<file path="src/rtl/multiphase_sinusoid_scheduler_pkg.sv">
// Shared types and default sizing for the multiphase sinusoid scheduler.
package multiphase_sched_pkg;

  typedef enum logic [1:0] {
    IDLE,
    ISSUE,
    DRAIN
  } sched_state_t;

  localparam int unsigned DEF_N_PHASES        = 6;
  localparam int unsigned DEF_ANGLE_WIDTH     = 16;
  localparam int unsigned DEF_MAX_OUTSTANDING = 4;
  localparam int unsigned DEF_TIMEOUT_CYCLES  = 255;

  localparam int unsigned IDX_W = $clog2(DEF_N_PHASES);
  localparam int unsigned OUT_W = $clog2(DEF_MAX_OUTSTANDING + 1);

  // Phase index width; never narrower than one bit.
  function automatic int unsigned idx_width(input int unsigned n);
    return (n < 2) ? 1 : $clog2(n);
  endfunction

endpackage

</file>
<file path="src/rtl/multiphase_sinusoid_scheduler_if.sv">
// Minimal stream channel: valid/ready handshake with data and destination.
interface axi_stream #(
  parameter int unsigned DATA_W = 16,
  parameter int unsigned DEST_W = 3
) ();

  logic              valid;
  logic              ready;
  logic [DATA_W-1:0] data;
  logic [DEST_W-1:0] dest;

  modport master (output valid, output data, output dest, input ready);
  modport slave  (input valid, input data, input dest, output ready);

endinterface

</file>
<file path="src/rtl/multiphase_sinusoid_scheduler_progress_watchdog.sv">
// Progress watchdog: counts enabled cycles without a handshake and flags
// the cycle in which the count reaches LIMIT.
module progress_watchdog
  import multiphase_sched_pkg::*;
#(
  parameter int unsigned LIMIT = DEF_TIMEOUT_CYCLES
) (
  input  logic clock,
  input  logic reset,
  input  logic enable,
  input  logic clear,
  output logic expired
);

  localparam int unsigned CW = $clog2(LIMIT + 1);

  logic [CW-1:0] count;

  // Terminal count: this is the LIMIT-th consecutive idle busy cycle.
  assign expired = enable & ~clear & (count == CW'(LIMIT - 1));

  // Idle-cycle counter, restarted by any handshake or when not busy.
  always_ff @(posedge clock or negedge reset) begin
    if (!reset) begin
      count <= '0;
    end else if (!enable || clear) begin
      count <= '0;
    end else if (count != CW'(LIMIT)) begin
      count <= count + CW'(1);
    end
  end

endmodule

</file>
<file path="src/rtl/multiphase_sinusoid_scheduler.sv">
// Fans one base angle out into N_PHASES shifted requests to a shared
// sin/cos engine, caps outstanding requests, tracks in-order responses and
// raises sticky overrun / ordering / timeout flags.
module multiphase_sinusoid_scheduler
  import multiphase_sched_pkg::*;
#(
  parameter int unsigned N_PHASES        = DEF_N_PHASES,
  parameter int unsigned ANGLE_WIDTH     = DEF_ANGLE_WIDTH,
  parameter int unsigned MAX_OUTSTANDING = DEF_MAX_OUTSTANDING,
  parameter int unsigned TIMEOUT_CYCLES  = DEF_TIMEOUT_CYCLES
) (
  input  logic                                  clock,
  input  logic                                  reset,
  axi_stream.slave                              phase,
  input  logic [N_PHASES-1:0][ANGLE_WIDTH-1:0]  phase_shifts,
  axi_stream.master                             engine_req,
  axi_stream.slave                              engine_resp,
  input  logic                                  clear_errors,
  output logic                                  busy,
  output logic                                  done,
  output logic                                  overrun,
  output logic                                  order_error,
  output logic                                  timeout
);

  localparam int unsigned IW = idx_width(N_PHASES);
  localparam int unsigned OW = $clog2(MAX_OUTSTANDING + 1);
  localparam logic [IW-1:0] LAST_IDX = IW'(N_PHASES - 1);
  localparam logic [OW-1:0] CAP      = OW'(MAX_OUTSTANDING);

  sched_state_t                          state;
  logic [ANGLE_WIDTH-1:0]                angle_q;
  logic [N_PHASES-1:0][ANGLE_WIDTH-1:0]  shifts_q;
  logic [IW-1:0]                         issue_idx;
  logic [IW-1:0]                         exp_idx;
  logic [IW-1:0]                         next_idx;
  logic [OW-1:0]                         outstanding;
  logic [OW-1:0]                         out_next;
  logic                                  req_valid;
  logic [ANGLE_WIDTH-1:0]                req_data;
  logic [IW-1:0]                         req_dest;
  logic                                  req_hs;
  logic                                  resp_hs;
  logic                                  resp_live;
  logic                                  resp_unexpected;
  logic                                  resp_misorder;
  logic                                  wd_expired;
  logic                                  unused_inputs;

  assign phase.ready       = 1'b1;
  assign engine_resp.ready = 1'b1;
  assign engine_req.valid  = req_valid;
  assign engine_req.data   = req_data;
  assign engine_req.dest   = req_dest;
  assign unused_inputs     = ^{phase.dest, engine_resp.data};

  // Handshake decode and next outstanding count.
  always_comb begin
    req_hs          = req_valid & engine_req.ready;
    resp_hs         = engine_resp.valid;
    resp_live       = resp_hs & (outstanding != '0);
    resp_unexpected = resp_hs & (outstanding == '0);
    resp_misorder   = resp_live & (engine_resp.dest != exp_idx);
    next_idx        = issue_idx + IW'(1);
    out_next        = outstanding;
    if (req_hs && !resp_live) begin
      out_next = outstanding + OW'(1);
    end else if (!req_hs && resp_live) begin
      out_next = outstanding - OW'(1);
    end
  end

  progress_watchdog #(
    .LIMIT (TIMEOUT_CYCLES)
  ) u_watchdog (
    .clock   (clock),
    .reset   (reset),
    .enable  (busy),
    .clear   (req_hs | resp_hs),
    .expired (wd_expired)
  );

  // Scheduler FSM with registered request channel, status and sticky flags.
  always_ff @(posedge clock or negedge reset) begin
    if (!reset) begin
      state       <= IDLE;
      angle_q     <= '0;
      shifts_q    <= '0;
      issue_idx   <= '0;
      exp_idx     <= '0;
      outstanding <= '0;
      req_valid   <= 1'b0;
      req_data    <= '0;
      req_dest    <= '0;
      busy        <= 1'b0;
      done        <= 1'b0;
      overrun     <= 1'b0;
      order_error <= 1'b0;
      timeout     <= 1'b0;
    end else begin
      done        <= 1'b0;
      overrun     <= (overrun & ~clear_errors) | (phase.valid & (state != IDLE));
      order_error <= (order_error & ~clear_errors) | resp_unexpected | resp_misorder;
      timeout     <= (timeout & ~clear_errors) | wd_expired;
      outstanding <= out_next;
      if (resp_live) begin
        exp_idx <= exp_idx + IW'(1);
      end

      if (wd_expired) begin
        state       <= IDLE;
        busy        <= 1'b0;
        req_valid   <= 1'b0;
        outstanding <= '0;
      end else begin
        case (state)
          IDLE: begin
            if (phase.valid) begin
              angle_q   <= phase.data;
              shifts_q  <= phase_shifts;
              issue_idx <= '0;
              exp_idx   <= '0;
              req_data  <= phase.data + phase_shifts[0];
              req_dest  <= '0;
              req_valid <= (out_next < CAP);
              busy      <= 1'b1;
              state     <= ISSUE;
            end
          end
          ISSUE: begin
            if (req_hs && issue_idx == LAST_IDX) begin
              req_valid <= 1'b0;
              state     <= DRAIN;
            end else begin
              if (req_hs) begin
                issue_idx <= next_idx;
                req_data  <= angle_q + shifts_q[next_idx];
                req_dest  <= next_idx;
              end
              // Cap on the post-update count: a response only re-opens the
              // channel from the following cycle.
              req_valid <= (out_next < CAP);
            end
          end
          DRAIN: begin
            // done is raised while still in DRAIN, then the FSM returns to IDLE.
            if (done) begin
              busy  <= 1'b0;
              state <= IDLE;
            end else if (out_next == '0) begin
              done <= 1'b1;
            end
          end
          default: begin
            state <= IDLE;
            busy  <= 1'b0;
          end
        endcase
      end
    end
  end

endmodule

</file>
<file path="src/flat_wrapper.sv">
// flat-port wrapper written by rule: the top's interface ports become plain ports
module multiphase_sinusoid_scheduler_flat import multiphase_sched_pkg::*;
#(
  parameter int unsigned N_PHASES        = DEF_N_PHASES,
  parameter int unsigned ANGLE_WIDTH     = DEF_ANGLE_WIDTH,
  parameter int unsigned MAX_OUTSTANDING = DEF_MAX_OUTSTANDING,
  parameter int unsigned TIMEOUT_CYCLES  = DEF_TIMEOUT_CYCLES
)
  (clock, reset, phase_shifts, clear_errors, busy, done, overrun, order_error, timeout, phase_valid, phase_data, phase_dest, phase_ready, engine_req_valid, engine_req_data, engine_req_dest, engine_req_ready, engine_resp_valid, engine_resp_data, engine_resp_dest, engine_resp_ready);
  axi_stream #(.DATA_W((16)), .DEST_W(3)) phase_i ();
  axi_stream #(.DATA_W((16)), .DEST_W(3)) engine_req_i ();
  axi_stream #(.DATA_W((16)), .DEST_W(3)) engine_resp_i ();
  input  logic clock;
  input  logic reset;
  input  logic [N_PHASES-1:0][ANGLE_WIDTH-1:0] phase_shifts;
  input  logic clear_errors;
  output logic busy;
  output logic done;
  output logic overrun;
  output logic order_error;
  output logic timeout;
  input wire logic [$bits(phase_i.valid)-1:0] phase_valid;
  input wire logic [$bits(phase_i.data)-1:0] phase_data;
  input wire logic [$bits(phase_i.dest)-1:0] phase_dest;
  output wire logic [$bits(phase_i.ready)-1:0] phase_ready;
  output wire logic [$bits(engine_req_i.valid)-1:0] engine_req_valid;
  output wire logic [$bits(engine_req_i.data)-1:0] engine_req_data;
  output wire logic [$bits(engine_req_i.dest)-1:0] engine_req_dest;
  input wire logic [$bits(engine_req_i.ready)-1:0] engine_req_ready;
  input wire logic [$bits(engine_resp_i.valid)-1:0] engine_resp_valid;
  input wire logic [$bits(engine_resp_i.data)-1:0] engine_resp_data;
  input wire logic [$bits(engine_resp_i.dest)-1:0] engine_resp_dest;
  output wire logic [$bits(engine_resp_i.ready)-1:0] engine_resp_ready;
  assign phase_i.valid = phase_valid;
  assign phase_i.data = phase_data;
  assign phase_i.dest = phase_dest;
  assign phase_ready = phase_i.ready;
  assign engine_req_valid = engine_req_i.valid;
  assign engine_req_data = engine_req_i.data;
  assign engine_req_dest = engine_req_i.dest;
  assign engine_req_i.ready = engine_req_ready;
  assign engine_resp_i.valid = engine_resp_valid;
  assign engine_resp_i.data = engine_resp_data;
  assign engine_resp_i.dest = engine_resp_dest;
  assign engine_resp_ready = engine_resp_i.ready;
  multiphase_sinusoid_scheduler #(.N_PHASES(N_PHASES), .ANGLE_WIDTH(ANGLE_WIDTH), .MAX_OUTSTANDING(MAX_OUTSTANDING), .TIMEOUT_CYCLES(TIMEOUT_CYCLES)) u_core (.clock(clock), .reset(reset), .phase(phase_i), .phase_shifts(phase_shifts), .engine_req(engine_req_i), .engine_resp(engine_resp_i), .clear_errors(clear_errors), .busy(busy), .done(done), .overrun(overrun), .order_error(order_error), .timeout(timeout));
endmodule
</file>
<file path="config.mk">
export PLATFORM = ihp-sg13g2
export DESIGN_NAME = multiphase_sinusoid_scheduler_flat
export DESIGN_NICKNAME = d
export VERILOG_FILES = /design/src/rtl/multiphase_sinusoid_scheduler_pkg.sv /design/src/rtl/multiphase_sinusoid_scheduler_if.sv /design/src/rtl/multiphase_sinusoid_scheduler_progress_watchdog.sv /design/src/rtl/multiphase_sinusoid_scheduler.sv /design/src/flat_wrapper.sv
export SDC_FILE = /design/constraint.sdc
export NUM_CORES = 1
export LEC_CHECK = 0
export BUFFER_PORTS_ARGS = -buffer_cell sg13g2_buf_2
export CAP_MARGIN = 25
export CORE_MARGIN = 25
export CORE_UTILIZATION = 55
export CTS_BUF_LIST = sg13g2_buf_8
export CTS_CLUSTER_DIAMETER = 100
export DETAILED_ROUTE_END_ITERATION = 6
export PLACE_DENSITY = 0.8
export SKIP_LAST_GASP = 1
export SYNTH_ARGS = -nofsm -noshare
export SYNTH_HDL_FRONTEND = slang
export SYNTH_SLANG_ARGS = --single-unit
</file>
<file path="constraint.sdc">
create_clock -name clock -period 3 [get_ports clock]
set_clock_uncertainty 0.2 [all_clocks]
set_input_delay 0.3 -clock clock [delete_from_list [all_inputs] [get_ports clock]]
set_output_delay 0.3 -clock clock [all_outputs]
set_load 0.01 [all_outputs]
</file>
==> results.yml <==
placed_design:
  dpl_worst_slack_ps: 227
  dpl-instance-area_mm2: 0.0172
  io_buffers: 145
  dp_hpwl_mm: 25.7
  globalplace.congestion: 0.539
setup_path:
  worstSetupStartpointType: "flop"
  worstPathRequired_ps: 2970
  critPathMaxFanout: 8
  endpoint_kind: "flop"
  worstSetupPathType: "flop to flop"
  startpoint: "u_core.issue_idx[1]"
  arrival_ps: 2770
  reg2reg_from: "u_core.issue_idx[1]"
outcome:
  violations: "max-fanout violations"
  status: "complete, but fails checks"
synth:
  synth_comb_area_leader: "multiplexers"
  synth_warnings: 1
  synth_top_cells_by_area: "dfrbpq_1 47%, mux2_1 15%, xnor2_1 4.0%, o21ai_1 3.8%, nand2_1 3.1%"
  ys_types: 40
  synth_top_cell_by_area: "dfrbpq_1"
  ys.flop_type: "dfrbpq_1"
  synth.top_cell.area_share_pct: 47.3
  synth-simple-area-share_pct: 14.4
  synth_xor_area_share_pct: 5.87
  muxShareOfSynthArea_pct: 16.8
  syn_inst: 869
  yosysSeqAreaShare_pct: 47.3
  syn_area_mm2: 0.0158
  synth_seq_cells: 153
  avgSynthCellArea_um2: 18.2
  synth_compound_area_share_pct: 10.4
routing:
  routed-wl-metal3_mm: 16.0
  avgViaCountPerCell: 6.47
  wl_metal4_mm: 2.22
  drcViolationCount: 0
  first_iter_violations: 604
  wl_per_cell_um: 32.7
  drtAntennaViolNets: 0
  vias: 7664
  drt-total-wl_mm: 38.8
  drt-metal2-wl_mm: 20.6
  dr.pass1.iters: 4
floorplan:
  die_height_um: 220
  start_util_pct: 56.3
  row_count: 44
  n_tap_cell: 0
  core_mm2: 0.0281
  die_x_um: 220
  dieArea_mm2: 0.0482
  io_pins: 167
clock_network:
  cts_max_level: 5
  clkLatencyLatePin_ps: 310
  numClockSinks: 153
  cts_buffers: 49
  cts-root-buf: "buf_8"
  clk_pin_slew_ps: 30
  cts_tree: "built"
  clock_path_buffers: 3
  cts-resized-gates: 0
layout:
  antennaDiodeCount: 0
  nNetsFinal: 1320
  post-route-cell-area_mm2: 0.0198
  final_common_cell: "dfrbpq_1"
  layout_common_cells: "153 x dfrbpq_1, 152 x buf_2, 130 x mux2_1"
  drive_gt1_share_pct: 18.5
  synthToLayoutAreaGrowth_pct: 25.2
  final_util_pct: 70.5
grt:
  antenna_found_initial: 0
  grt_pass1_vias: 7744
  track_usage_pct: 10.6
  grt_max_degree: 17
  gr-total-overflow: 0
  grt_pass1_wl_mm: 57.6
timing:
  fin_setup_tns_ps: 0
  fin_crit_ps: 2800
  drv_fanout: 1
  slew-limit-headroom_pct: 84.7
  fin_ws_ps: 203
  drv_slew: 0
  finalSetupViolCount: 0
  worst_pin_slew_ps: 383
  hold_viol: 0
  clock.fmax_ghz: 0.357
  post-route-period-util_pct: 93.2
  rsz0062_at_grt: "false"
power_and_ir_drop:
  p_per_area_mw_per_mm2: 537
  finalPower_mw: 10.6
  p_leak_nw: 695
  ir_drop_uv: 20300
flow_run:
  cap_violations: 0
worst_hold_path:
  worstHoldStart: "phase_shifts[69]"
  hp-class: "primary input to flop"
[final timing paths]
kind                                                    to  slack, ps  cells past startpoint
worst max-delay path            u_core.engine_req.data[15]        200                     14
worst min-delay path                   u_core.shifts_q[69]         20                      2
worst max register to register  u_core.engine_req.data[15]        200                     14
worst min register to register   u_core.engine_req.data[8]         80                      2
max in group asynchronous               u_core.shifts_q[0]       1690                      4
min in group asynchronous              u_core.shifts_q[61]         60                      1
[metal layers]
metal   up-vias  global-route usage (%)  part of all wire (%)
Metal1     3788                       -                     -
Metal2     3578                    27.6                    53
Metal3      296                    15.5                    41
Metal4        2                   0.739                   5.7
Metal5        -                       0                 0.034
[what timing repair did]
item / in CTS / in global routing
hold endpoints to repair: 87 / 2
hold buffers: 86 / 2
setup endpoints to repair: 0 / 5
setup buffers: 0 / 3
[kinds of logic (layout without fill, tap and decap cells)]
kind of cell,after synthesis,count (layout)
AO/OA/AOI/OAI,161,161
flip-flops,153,153
multiplexers,138,138
AND/OR/NAND/NOR,261,261
buffers and inverters,91,406
XOR/XNOR,64,64
other,1,2
[critical path: stages (launching register included)]
cell and delay [ps]:
dfrbpq_1 300, buf_1 160, mux2_1 180, mux2_1 130
a221oi_1 290, xnor2_1 200, nand2_1 170, nor4_2 240
nor4_1 130, nor3_2 140, o21ai_1 120, buf_2 110
a221oi_1 150, nor3_1 80, a22oi_1 70
[metrics by stage]
| stage | hold WS [ps] | std cells |
|---|---|---|
| final | 23.5 | 1185 |
| after detailed placement | 77.4 | 1038 |
| after floorplan | 62.5 | 870 |
| after CTS | 2.04 | 1180 |
| after global routing | 4.46 | 1185 |
| after global placement | 71.8 | 1038 |
[power breakdown]
part	total, mW	internal, mW	switching (mW)
sequential	4.54	4.09	0.451
combinational	4.23	2.10	2.13
clock	1.88	1.20	0.675
total	10.6	7.39	3.26
[registers in the layout, indices dropped and copies added, names as in the netlist, 2 cells and up]
| register | flops |
|---|---|
| u_core.exp_idx | 3 |
| u_core.issue_idx | 3 |
| u_core.state | 2 |
| u_core.shifts_q | 96 |
| u_core.angle_q | 16 |
| u_core.engine_req.data | 16 |
| u_core.outstanding | 3 |
| u_core.u_watchdog.count | 8 |
[synth_stat cells (3+ instances only)]
cell type  instances
dfrbpq_1         153
nor4_1             5
nand2b_1          16
mux2_1           130
nor4_2             3
nand4_1            7
xor2_1            20
nand3_1           11
nand3b_1           5
nor2b_1           31
or2_1             12
a21oi_1           41
mux4_1             8
buf_2              5
xnor2_1           44
inv_1             29
nand2_1           68
and2_1            12
a22oi_1           24
a21o_1             6
nor2_1            59
buf_16             3
a21oi_2            3
buf_4              6
nor3_1            17
a221oi_1          20
buf_1             45
o21ai_1           67
[layout make-up]
type                       count  area (um^2)
inverter                      30          165
clock buffer                  49         1160
tie                            2         14.5
multi-input combinational    624         7520
timing repair buffer         320         3430
fill                        1171         8280
clock inverter                 7         38.1
sequential                   153         7500
Power figures use the tool's default switching activity.
